`src/rtl/ac97_frame_receiver.sv`:
```
// AC97 receive path: resynchronises the codec serial link into clk, frames the
// 256-bit input frame and publishes the tag, register status and PCM capture slots.
module ac97_frame_receiver #(
   parameter int SYNC_STAGES   = 2,
   parameter int READY_TIMEOUT = 1024
) (
   input  logic        clk,
   input  logic        rst,
   input  logic        audio_ready,
   input  logic        AUDIO_BIT_CLK,
   input  logic        AUDIO_SYNC,
   input  logic        AUDIO_SDATA_IN,
   output logic        codec_ready,
   output logic        codec_fault,
   output logic        frame_done,
   output logic        status_valid,
   output logic [6:0]  status_addr,
   output logic [15:0] status_data,
   output logic        pcm_valid,
   output logic [19:0] pcm_left,
   output logic [19:0] pcm_right,
   output logic        sync_err
);

   // state | meaning
   // IDLE  | codec held in reset or link disabled; counters parked at 0
   // HUNT  | waiting for the first SYNC rising edge
   // RECV  | framed; shifting bits and latching slot fields
   typedef enum logic [1:0] {IDLE, HUNT, RECV} state_t;

   localparam int CNT_W = $clog2(READY_TIMEOUT + 1);

   state_t state, state_nxt;

   logic [SYNC_STAGES-1:0] bclk_ff, sync_ff, sdata_ff;
   logic        bclk_hist, sync_prev;
   logic        bclk_s, sync_s, sdata_s;
   logic        bit_edge, frame_start;
   logic [7:0]  bit_cnt;
   logic [19:0] shift_reg, shift_nxt;
   logic [4:0]  tag_hold;
   logic [6:0]  addr_hold;
   logic [15:0] data_hold;
   logic [19:0] left_hold, right_hold;
   logic        done_pend;
   logic [CNT_W-1:0] frame_cnt;

   assign bclk_s      = bclk_ff[SYNC_STAGES-1];
   assign sync_s      = sync_ff[SYNC_STAGES-1];
   assign sdata_s     = sdata_ff[SYNC_STAGES-1];
   assign bit_edge    = bclk_hist & ~bclk_s;
   assign frame_start = bit_edge & sync_s & ~sync_prev;
   assign shift_nxt   = {shift_reg[18:0], sdata_s};

   always_ff @(posedge clk or negedge rst) begin
      if (!rst) begin
         bclk_ff   <= '0;
         sync_ff   <= '0;
         sdata_ff  <= '0;
         bclk_hist <= 1'b0;
         sync_prev <= 1'b0;
      end else begin
         bclk_ff   <= {bclk_ff[SYNC_STAGES-2:0], AUDIO_BIT_CLK};
         sync_ff   <= {sync_ff[SYNC_STAGES-2:0], AUDIO_SYNC};
         sdata_ff  <= {sdata_ff[SYNC_STAGES-2:0], AUDIO_SDATA_IN};
         bclk_hist <= bclk_s;
         if (bit_edge) sync_prev <= sync_s;
      end
   end

   always_ff @(posedge clk or negedge rst) begin
      if (!rst) state <= IDLE;
      else      state <= state_nxt;
   end

   always_comb begin
      state_nxt = state;
      case (state)
         IDLE:    if (audio_ready) state_nxt = HUNT;
         HUNT:    if (frame_start) state_nxt = RECV;
         RECV:    state_nxt = RECV;
         default: state_nxt = IDLE;
      endcase
      if (!audio_ready) state_nxt = IDLE;
   end

   always_ff @(posedge clk or negedge rst) begin
      if (!rst) begin
         bit_cnt      <= '0;
         shift_reg    <= '0;
         tag_hold     <= '0;
         addr_hold    <= '0;
         data_hold    <= '0;
         left_hold    <= '0;
         right_hold   <= '0;
         done_pend    <= 1'b0;
         frame_cnt    <= '0;
         codec_ready  <= 1'b0;
         codec_fault  <= 1'b0;
         frame_done   <= 1'b0;
         status_valid <= 1'b0;
         status_addr  <= '0;
         status_data  <= '0;
         pcm_valid    <= 1'b0;
         pcm_left     <= '0;
         pcm_right    <= '0;
         sync_err     <= 1'b0;
      end else begin
         frame_done   <= 1'b0;
         status_valid <= 1'b0;
         pcm_valid    <= 1'b0;
         sync_err     <= 1'b0;
         done_pend    <= 1'b0;
         if (!audio_ready) begin
            // A pending completion is dropped here: losing audio_ready wins.
            bit_cnt     <= '0;
            frame_cnt   <= '0;
            codec_ready <= 1'b0;
            codec_fault <= 1'b0;
         end else begin
            case (state)
               IDLE: begin
                  bit_cnt   <= '0;
                  frame_cnt <= '0;
               end
               HUNT: begin
                  if (frame_start) begin
                     shift_reg <= {19'b0, sdata_s};
                     bit_cnt   <= 8'd1;
                  end
               end
               RECV: begin
                  if (frame_start && bit_cnt != 8'd0) begin
                     sync_err  <= 1'b1;
                     shift_reg <= {19'b0, sdata_s};
                     bit_cnt   <= 8'd1;
                  end else if (bit_edge) begin
                     shift_reg <= shift_nxt;
                     bit_cnt   <= bit_cnt + 8'd1;
                     case (bit_cnt)
                        8'd15:   tag_hold   <= shift_nxt[15:11];
                        8'd35:   addr_hold  <= shift_nxt[18:12];
                        8'd55:   data_hold  <= shift_nxt[19:4];
                        8'd75:   left_hold  <= shift_nxt;
                        8'd95:   right_hold <= shift_nxt;
                        8'd255:  done_pend  <= 1'b1;
                        default: ;
                     endcase
                  end
               end
               default: ;
            endcase

            if (done_pend) begin
               frame_done  <= 1'b1;
               codec_ready <= tag_hold[4];
               if (tag_hold[3] && tag_hold[2]) begin
                  status_addr  <= addr_hold;
                  status_data  <= data_hold;
                  status_valid <= 1'b1;
               end
               if (tag_hold[1] && tag_hold[0]) begin
                  pcm_left  <= left_hold;
                  pcm_right <= right_hold;
                  pcm_valid <= 1'b1;
               end
               if (!tag_hold[4] && frame_cnt != CNT_W'(READY_TIMEOUT))
                  frame_cnt <= frame_cnt + 1'b1;
            end

            if (frame_cnt == CNT_W'(READY_TIMEOUT)) codec_fault <= 1'b1;
         end
      end
   end

endmodule

```
`config.mk`:
```
export PLATFORM = asap7
export DESIGN_NAME = ac97_frame_receiver
export DESIGN_NICKNAME = d
export VERILOG_FILES = /design/src/rtl/ac97_frame_receiver.sv
export SDC_FILE = /design/constraint.sdc
export NUM_CORES = 1
export LEC_CHECK = 0
export BUFFER_PORTS_ARGS = -buffer_cell BUFx2_ASAP7_75t_R
export CAP_MARGIN = 20
export CORE_MARGIN = 1.5
export CORE_UTILIZATION = 65
export CORNER = TC
export CTS_CLUSTER_SIZE = 28
export DETAILED_ROUTE_END_ITERATION = 12
export PLACE_DENSITY = 0.87
export SLEW_MARGIN = 20
export SYNTH_ARGS = -nofsm -noshare
export SYNTH_HDL_FRONTEND = slang
export SYNTH_SLANG_ARGS = --single-unit
```
`constraint.sdc`:
```
# times in ps, capacitances in fF
create_clock -name clk -period 665 [get_ports clk]
set_input_delay 33.25 -clock clk [delete_from_list [all_inputs] [get_ports clk]]
set_output_delay 33.25 -clock clk [all_outputs]
set_load 10 [all_outputs]
```
==> run summary, run 1 <==
status = finished, final reports clean
total I/O pin count = 75
maximum vdd drop = 1940 uV
Die W = 16.8 um
Row Count = 50
Final HPWL DP = 1460 um
required time worst endpoint = 722 ps
Setup WS post-layout = 264 ps
Netlist cell types = 34
Final Skew = 10.4 ps
Ys Warns = 1
drt pass-1 iters = 4
final non-filler cell total = 1125
Top FF cell, synth = DFFASRHQNx1
area leader, netlist = DFFASRHQNx1
GRT Total Usage = 0.0962
adder-cell area share of the yosys netlist = 0
Die H = 16.8 um
crit-path max FO = 19
RSZ-0062 raised after global routing = false
Avg WL per Cell = 1.94 um
Final Cycle Share = 0.604
DRT antenna net count = 0
worst min-delay path category = primary input to flip-flop
core area = 186 um2
Worst-path clk slew = 18 ps
top-area cell type share of the netlist area = 0.567
Pint = 396 uW
Vias/cell = 7.00
vias in the first global route = 7076
first-pass GRT wire length = 3560 um
area of the multi-input gates = 44.5 um2
FMAX = 2490 MHz
pre-CTS setup slack = 278 ps
Leak Pwr = 111 nW
post-synthesis compound-gate area fraction = 0.215
Die Area = 283 um2
Sequential Area = 70.5 um2
pin count of the biggest net entering global routing = 116
clk buf depth = 2
number of fill cells = 876
max_cap viols = 0
DP Cell Count = 1077
Design Area, Final = 143 um2
power after layout = 572 uW
CP Capture Type = flip-flop
Area Overhead vs Synth = 15.1%
CTS buffer count = 17
Clk Latency, worst-skew pair = 90 ps
n_diodes = 0
CTS H-Tree Depth = 4
setup_tns = 0 ps
nets@finish = 1020
CTS sink count = 186
initial DRC count = 187
most frequent cells in the layout = 186 x DFFASRHQNx1, 186 x TIEHIx1, 118 x OA21x2
share of synthesized registers carrying an async set or reset = 1.00
GRT overflow = 0
min cycle time layout = 401 ps
largest family of logic cells by synthesized area = compound AO/OA/AOI/OAI gates
Worst Path Arrival = 459 ps
Sw Share = 0.308
power per cell area = 3990 nW/um2
routed via count = 7880
PortBufs = 74
top cells by area, synth = DFFASRHQNx1 57%, OA21x2 9.7%, AOI21x1 6.8%
Placed Area = 136 um2
WS Path Type = flip-flop to flip-flop
CTS tree = done
Total Wirelength = 2190 um
sequential element share of the synthesized area = 0.567
switching power = 176 uW
Mean Syn Cell Area = 0.161 um2
xor and xnor fraction of the mapped netlist area = 0.00399
Slew headroom = 0.279
share of post-route cells with drive strength above 1 = 0.288
final setup fails = 0
clock share of power = 0.445
flops & latches, synth = 186
post-synthesis cell area = 124 um2
RePlAce Congestion = 0.546
simple-gate share of the synthesized area = 0.138
Cells after Synth = 772
startpoint class of the critical path = flip-flop
Final Max Tran Viols = 0
final hold violation count = 0
worst slew pin tran = 231 ps
Reg power frac = 0.497
Root Driver = BUFx4
combinational share of power = 0.058
DRC errors left = 0
Initial Utilization = 0.669
-- cells in the mapped netlist, types with 2 or more instances --
cell           n
AND4x2         2
AND2x2        33
XNOR2x2        2
OA21x2       118
OA211x2        2
OAI22x1       21
AO21x1        16
NOR2x1        12
INVx1         96
BUFx3          7
OR3x1          9
OR2x2          7
NOR3x1         2
OR4x1          8
AND4x1        15
BUFx6f         4
BUFx2         46
DFFASRHQNx1  186
OAI21x1       10
AND5x1         3
AO32x1         4
AND3x1        12
AOI21x1       72
OR5x1          4
NAND2x1       72
-- routing by layer --
metal  GRT usage  vias to the layer above  wire (um)
M1             -                     2837          -
M2         0.224                     4382        730
M3         0.203                      593       1170
M4        0.0226                       68        239
M5        0.0205                        0         46
M6             0                        0          0
M7             0                        -          0
-- critical path: stages, from the launching register on --
cell         delay (ps)
DFFASRHQNx1          82
INVx1                25
AND3x1               40
AO32x1              104
NAND2x2              82
OAI22x1              30
-- metrics by stage --
stage / hold slack, ps / utilization
floorplan: 12.1 / -
global route: 5.76 / 0.770
global placement: 38.7 / 0.733
finish: 8.74 / 0.770
detailed placement: 38.9 / 0.733
CTS: 9.89 / 0.767
-- power groups by stage --
stage | clock network [mW] | logic, mW | registers [mW]
5_1_grt | 0.266 | 0.0355 | 0.285
3_3_place_gp | 0 | 0.0293 | 0.290
4_1_cts | 0.255 | 0.0316 | 0.284
3_5_place_dp | 0 | 0.0298 | 0.290
2_1_floorplan | 0 | 0.0496 | 0.263
6_report | 0.254 | 0.0331 | 0.284
-- cell type report --
class / count / area share
Inverter: 97 / 0.0297
Clock buffer: 22 / 0.0291
Multi-Input combinational cell: 429 / 0.311
Clock inverter: 8 / 0.00662
Sequential cell: 186 / 0.493
Tie cell: 186 / 0.0568
Tap cell: 100 / 0.0204
Timing Repair Buffer: 97 / 0.0539
-- kinds of logic (layout without fill, tap and decap cells) --
| group | Yosys count | in the layout |
|---|---|---|
| other | 1 | 186 |
| flip-flops | 186 | 186 |
| XOR/XNOR | 3 | 3 |
| AND/OR/NAND/NOR | 183 | 183 |
| buffers and inverters | 156 | 224 |
| AO/OA/AOI/OAI | 243 | 243 |
-- timing repair --
item,CTS,global route
endpoints found under the setup margin,0,0
hold buffers,16,1
hold endpoints to repair,82,3
setup buffers,0,0
-- worst paths after layout --
| path | startpoint | end | slack, ps | depth (start not counted) |
|---|---|---|---|---|
| worst min-delay path | audio_ready | frame_cnt[10] | 9 | 3 |
| worst min register to register | bclk_ff[0] | bclk_ff[1] | 43 | 1 |
| worst max register to register | state[1] | shift_reg[18] | 264 | 5 |
| worst max-delay path | state[1] | shift_reg[18] | 264 | 5 |
| max in group asynchronous | rst | pcm_left[13] | 523 | 6 |
| min in group asynchronous | rst | left_hold[4] | 12 | 5 |
Power figures use the tool's default switching activity.
==> run 2: changes to the inputs <==
Settings changed: CORE_UTILIZATION 65 to 54, PLACE_DENSITY 0.87 to 0.78.
Clock period 665 ps to 330 ps, I/O delays scaled along.
==> run 2 against run 1 <==
- non-clock buffer count is 36 higher
- global-route usage is 1.2 points lower
- cell area grew 2.8%
- register-to-register slack worse by 260 ps
- clock power is 100% higher
- sequential power rose by 100%
- fmax up 24%
- largest cell class unchanged
- largest power group unchanged
==> run summary, run 2 (synthesis results as in run 1) <==
pin count of the biggest net entering global routing = 52 (-55%)
FMAX = 3090 MHz (+24%)
Worst Path Buf+Inv = 1 (unchanged)
M2 Use GR = 0.203 (-0.0213)
GRT overflow = 0 (unchanged)
DRC errors left = 0 (unchanged)
final non-filler cell total = 1173 (+4.3%)
crit-path max FO = 19 (unchanged)
Root Driver = BUFx4
maximum vdd drop = 3820 uV (+97%)
startpoint class of the critical path = flip-flop
Die Area = 330 um2 (+17%)
WS Path Type = flip-flop to flip-flop
Die H = 18.2 um (+8.0%)
share of post-route cells with drive strength above 1 = 0.314 (+0.0264)
CTS buffer count = 17 (unchanged)
power per cell area = 7870 nW/um2 (+97%)
Row Count = 55 (+10%)
fin util = 0.655 (-0.115)
Die W = 18.2 um (+8.0%)
min cycle time layout = 323 ps (-77.9 ps)
PortBufs = 74 (unchanged)
n_diodes = 0 (unchanged)
Worst-path clk slew = 17 ps (about the same)
Final HPWL DP = 1540 um (+5.3%)
CTS tree = done
most frequent cells in the layout = 186 x DFFASRHQNx1, 186 x TIEHIx1, 118 x OA21x2
first-pass GRT wire length = 3590 um (+0.90%)
CP Capture Type = flip-flop
Initial Utilization = 0.554 (-0.115)
pre-CTS setup slack = 16.5 ps (-262 ps)
initial DRC count = 213 (+14%)
required time worst endpoint = 390 ps (-332 ps)
status = finished, final reports clean
worst min-delay path category = primary input to flip-flop
Leak Pwr = 118 nW (+6.1%)
Setup WS post-layout = 6.53 ps (-257 ps)
max incr delay on CP = 78 ps (-26 ps)
worst slew pin tran = 116 ps (-115 ps)
Area Overhead vs Synth = 18.3%
DP Cell Count = 1115 (+3.5%)
DRT antenna net count = 0 (unchanged)
core area = 225 um2 (+21%)
routed via count = 8018 (+1.8%)
Total Wirelength = 2230 um (+2.2%)
nets@finish = 1056 (+3.5%)
RePlAce Congestion = 0.576 (+5.3%)
vias in the first global route = 7037 (-0.55%)
RSZ-0062 raised after global routing = false
Final Max Tran Viols = 0 (unchanged)
critical-path cell list = AND4x2 > AND5x2 > OA21x2 > NAND2x2 > BUFx6f > OAI22x1
setup_tns = 0 ps (unchanged)
Final Cycle Share = 0.980 (+0.377)
Worst Path Arrival = 384 ps (-75 ps)
cell at the slowest stage of the critical path = DFFASRHQNx1
GR Layer Usage M4 = 0.0210 (-0.00165)
busiest grt layer = M2
power after layout = 1.16 mW (+100%)
Clk Latency, worst-skew pair = 85 ps (-5 ps)
Avg WL per Cell = 1.90 um (-2.0%)
final setup fails = 0 (unchanged)
CTS H-Tree Depth = 4 (unchanged)
cell family with most CP delay = simple AND/OR/NAND/NOR gates
drt pass-1 iters = 4 (unchanged)
M3 Usage GRT = 0.169 (-0.0341)
Vias/cell = 6.84 (-2.4%)
Final Skew = 5.53 ps (-4.87 ps)
max_cap viols = 0 (unchanged)
final hold violation count = 0 (unchanged)
Slew headroom = 0.638 (+0.359)
GRT Total Usage = 0.0839 (-0.0124)
total I/O pin count = 75 (unchanged)
CTS sink count = 186 (unchanged)
clk buf depth = 2 (unchanged)
==> run 2: changes by cell type in the layout (fill, tap and decap cells not counted), sizes merged <==
cell | before | now
BUF | 119 | 151
CKINVDC | 1 | 3
INV | 104 | 108
==> run 2: power by group <==
| part | switching [mW] | total, mW | internal (mW) |
|---|---|---|---|
| clock network | 0.270 | 0.515 | 0.246 |
| registers | 0.0696 | 0.572 | 0.503 |
| logic | 0.0447 | 0.0699 | 0.0251 |
==> run 2: final timing paths <==
check / end / cells after the start / start / slack [ps]
hold reg to reg: bclk_ff[1] / 1 / bclk_ff[0] / 47
hold / removal: frame_cnt[5] / 6 / audio_ready / 15
setup / recovery: shift_reg[16] / 6 / bit_cnt[2] / 7
setup reg to reg: shift_reg[16] / 6 / bit_cnt[2] / 7
max in group asynchronous: left_hold[13] / 8 / rst / 202
min in group asynchronous: pcm_right[15] / 6 / rst / 15
==> run 2: routing by layer <==
metal	wire length (um)	part of all wire
M4	223	0.10
M7	0	0
M2	817	0.37
M6	0	0
M3	1130	0.51
M5	60	0.027
==> run 2: through the flow <==
stage | area [um2] | hold WS, ps
2_1_floorplan | 132 | -4.66
3_3_place_gp | 139 | 21.9
3_5_place_dp | 139 | 22.0
4_1_cts | 146 | 2.92
5_1_grt | 147 | 12.5
6_report | 147 | 14.9
==> run 2: area by class of cell <==
| cell class | instances | area, um2 |
|---|---|---|
| Multi-Input combinational cell | 429 | 44.5 |
| Clock buffer | 18 | 3.54 |
| Clock inverter | 14 | 1.98 |
| Timing Repair Buffer | 133 | 11.0 |
| Tap cell | 110 | 3.21 |
| Inverter | 97 | 4.26 |
| Tie cell | 186 | 8.14 |
| Sequential cell | 186 | 70.5 |
| Fill cell | 1158 | 77.4 |
==> run 2: worst min-delay path, stage by stage <==
cell and delay (ps):
BUFx2 15, BUFx2 17, BUFx2 18, BUFx2 19
INVx1 17, AOI21x1 11
==> run 2: timing repair <==
action | in CTS | in global routing
setup buffers | 0 | 0
endpoints found under the hold margin | 66 | 9
hold buffers | 23 | 1
endpoints found under the setup margin | 0 | 9
gates resized for setup | 0 | 1
==> run 3: changes to the inputs <==
Settings changed: CELL_PAD_IN_SITES_DETAIL_PLACEMENT set to 1, CELL_PAD_IN_SITES_GLOBAL_PLACEMENT set to 2, CORE_UTILIZATION 54 to 38, PLACE_DENSITY 0.78 to unset, PLACE_DENSITY_LB_ADDON set to 0.1.
==> run 3 against run 2 <==
- clock-buffer cell count up 3
- global-route usage decreased by 1.1 points
- worst hold slack lost 13 ps
- power is 0.26% lower
- highest routed layer unchanged
- largest cell class unchanged
- combinational power about the same
- sequential cell count unchanged
- critical path type unchanged
- sequential power about the same
- cell area increased by 0.24%
- critical endpoint is now shift_reg[7]
- non-clock buffer count is 3 higher
- fmax increased by 1.3%
- critical path depth is the same
==> run summary, run 3 (synthesis results as in run 1) <==
n_diodes = 0 (unchanged)
CTS H-Tree Depth = 4 (unchanged)
crit-path max FO = 18 (-1)
clk buf depth = 2 (unchanged)
routed via count = 7850 (-2.1%)
Root Driver = BUFx4
power per cell area = 7830 nW/um2 (-0.49%)
Clk Latency, worst-skew pair = 87 ps (+2 ps)
Vias/cell = 6.55 (-4.2%)
first-pass GRT wire length = 4060 um (+13%)
cell at the slowest stage of the critical path = DFFASRHQNx1
critical-path cell list = AND4x2 > AND5x2 > OA21x2 > NAND2x2 > BUFx6f > OAI22x1
CTS sink count = 186 (unchanged)
Avg WL per Cell = 2.15 um (+13%)
reg2reg setup slack = 11 ps (+4 ps)
Total Wirelength = 2580 um (+15%)
GRT Total Usage = 0.0729 (-0.0110)
max incr delay on CP = 78 ps (about the same)
vias in the first global route = 7303 (+3.8%)
FMAX = 3130 MHz (+1.3%)
total I/O pin count = 75 (unchanged)
Die Area = 445 um2 (+35%)
DRT antenna net count = 0 (unchanged)
initial DRC count = 250 (+17%)
core area = 321 um2 (+43%)
maximum vdd drop = 3560 uV (-6.7%)
Initial Utilization = 0.387 (-0.167)
RSZ-0062 raised after global routing = false
drt pass-1 iters = 3 (-1)
DRC errors left = 0 (unchanged)
GRT overflow = 0 (unchanged)
Die W = 21.1 um (+16%)
CTS buffer count = 17 (unchanged)
CTS tree = done
pin count of the biggest net entering global routing = 57 (+9.6%)
Final Cycle Share = 0.968 (-0.0122)
status = finished, final reports clean
most frequent cells in the layout = 186 x DFFASRHQNx1, 186 x TIEHIx1, 119 x OA21x2
final hold slack = 1.83 ps (-13.1 ps)
worst min-delay path category = primary input to async pin
max_cap viols = 0 (unchanged)
Worst Path Buf+Inv = 1 (unchanged)
Area Overhead vs Synth = 18.6%
nets@finish = 1060 (+0.38%)
Worst-path clk slew = 21 ps (+4 ps)
final hold violation count = 0 (unchanged)
min cycle time layout = 319 ps (-4.02 ps)
number of fill cells = 1995 (+72%)
WS Path Type = flip-flop to flip-flop
CP Capture Type = flip-flop
Row Count = 66 (+20%)
Final Max Tran Viols = 0 (unchanged)
Leak Pwr = 119 nW (+0.33%)
Die H = 21.1 um (+16%)
final setup fails = 0 (unchanged)
setup_tns = 0 ps (unchanged)
RePlAce Congestion = 0.541 (-5.9%)
Slew headroom = 0.628 (-0.0104)
worst slew pin tran = 119 ps (+3.33 ps)
startpoint class of the critical path = flip-flop
Worst Path Arrival = 381 ps (-3 ps)
cell family with most CP delay = simple AND/OR/NAND/NOR gates
Final HPWL DP = 1770 um (+15%)
required time worst endpoint = 391 ps (about the same)
Final Skew = 8.18 ps (+2.65 ps)
PortBufs = 74 (unchanged)
share of post-route cells with drive strength above 1 = 0.317 (+0.00257)
## run 3: cell types whose count changed in the layout (fill, tap and decap cells not counted), sizes merged
| cell | change |
|---|---|
| BUF | +6 |
| CKINVDC | -2 |
| INV | -1 |
| OA21 | +1 |
## run 3: path summary, 6_finish.rpt
path / end / cells after the start / from
worst min register to register: sync_ff[1] / 1 / sync_ff[0]
max in group asynchronous: pcm_left[13] / 5 / rst
worst max register to register: shift_reg[7] / 6 / bit_cnt[2]
worst min-delay path: sdata_ff[1] / 5 / rst
worst max-delay path: shift_reg[7] / 6 / bit_cnt[2]
min in group clk: bclk_ff[0] / 6 / AUDIO_BIT_CLK
## run 3: area by class of cell
class / instances / area (um2) / area share
clock inverters: 11 / 1.30 / 0.00880
flip-flops and latches: 186 / 70.5 / 0.478
inverters: 97 / 4.26 / 0.0289
clock buffers: 21 / 3.79 / 0.0257
tie cells: 186 / 8.14 / 0.0552
multi-input cells: 430 / 44.6 / 0.302
repair buffers: 136 / 11.0 / 0.0748
well taps: 132 / 3.85 / 0.0261
## run 3: routing by layer
| metal | track usage | vias to the layer above | routed length (um) |
|---|---|---|---|
| M3 | 0.144 | 296 | 1260 |
| M2 | 0.180 | 4577 | 1120 |
| M4 | 0.0177 | 55 | 149 |
| M7 | 0 | - | 0 |
| M1 | - | 2922 | - |
| M5 | 0.0147 | 0 | 49 |
| M6 | 0 | 0 | 0 |
## run 3: worst min-delay path, cell delays in order
cell and delay [ps]:
BUFx2 13, BUFx2 15, BUFx2 16, BUFx5 25, BUFx6f 36
## run 3: power breakdown
part           internal (mW)  switching (mW)  total, mW
registers              0.503          0.0699      0.573
clock network          0.252           0.260      0.512
logic                 0.0246          0.0454     0.0700
## run 3: stage by stage
step	utilization	power (mW)	worst slack (ps)	std cells	area, um2
global placement	0.437	0.651	17.7	1141	140
floorplan	-	0.629	20.6	957	132
detailed placement	0.437	0.652	17.3	1141	140
finish	0.459	1.15	10.5	1199	147
global route	0.459	1.19	4.60	1199	147
CTS	0.458	1.17	9.78	1196	147
## run 3: what timing repair did
item                       CTS  global route
hold endpoints to repair    73             4
setup endpoints to repair    0            13
hold buffers                23             1
setup buffers                0             1
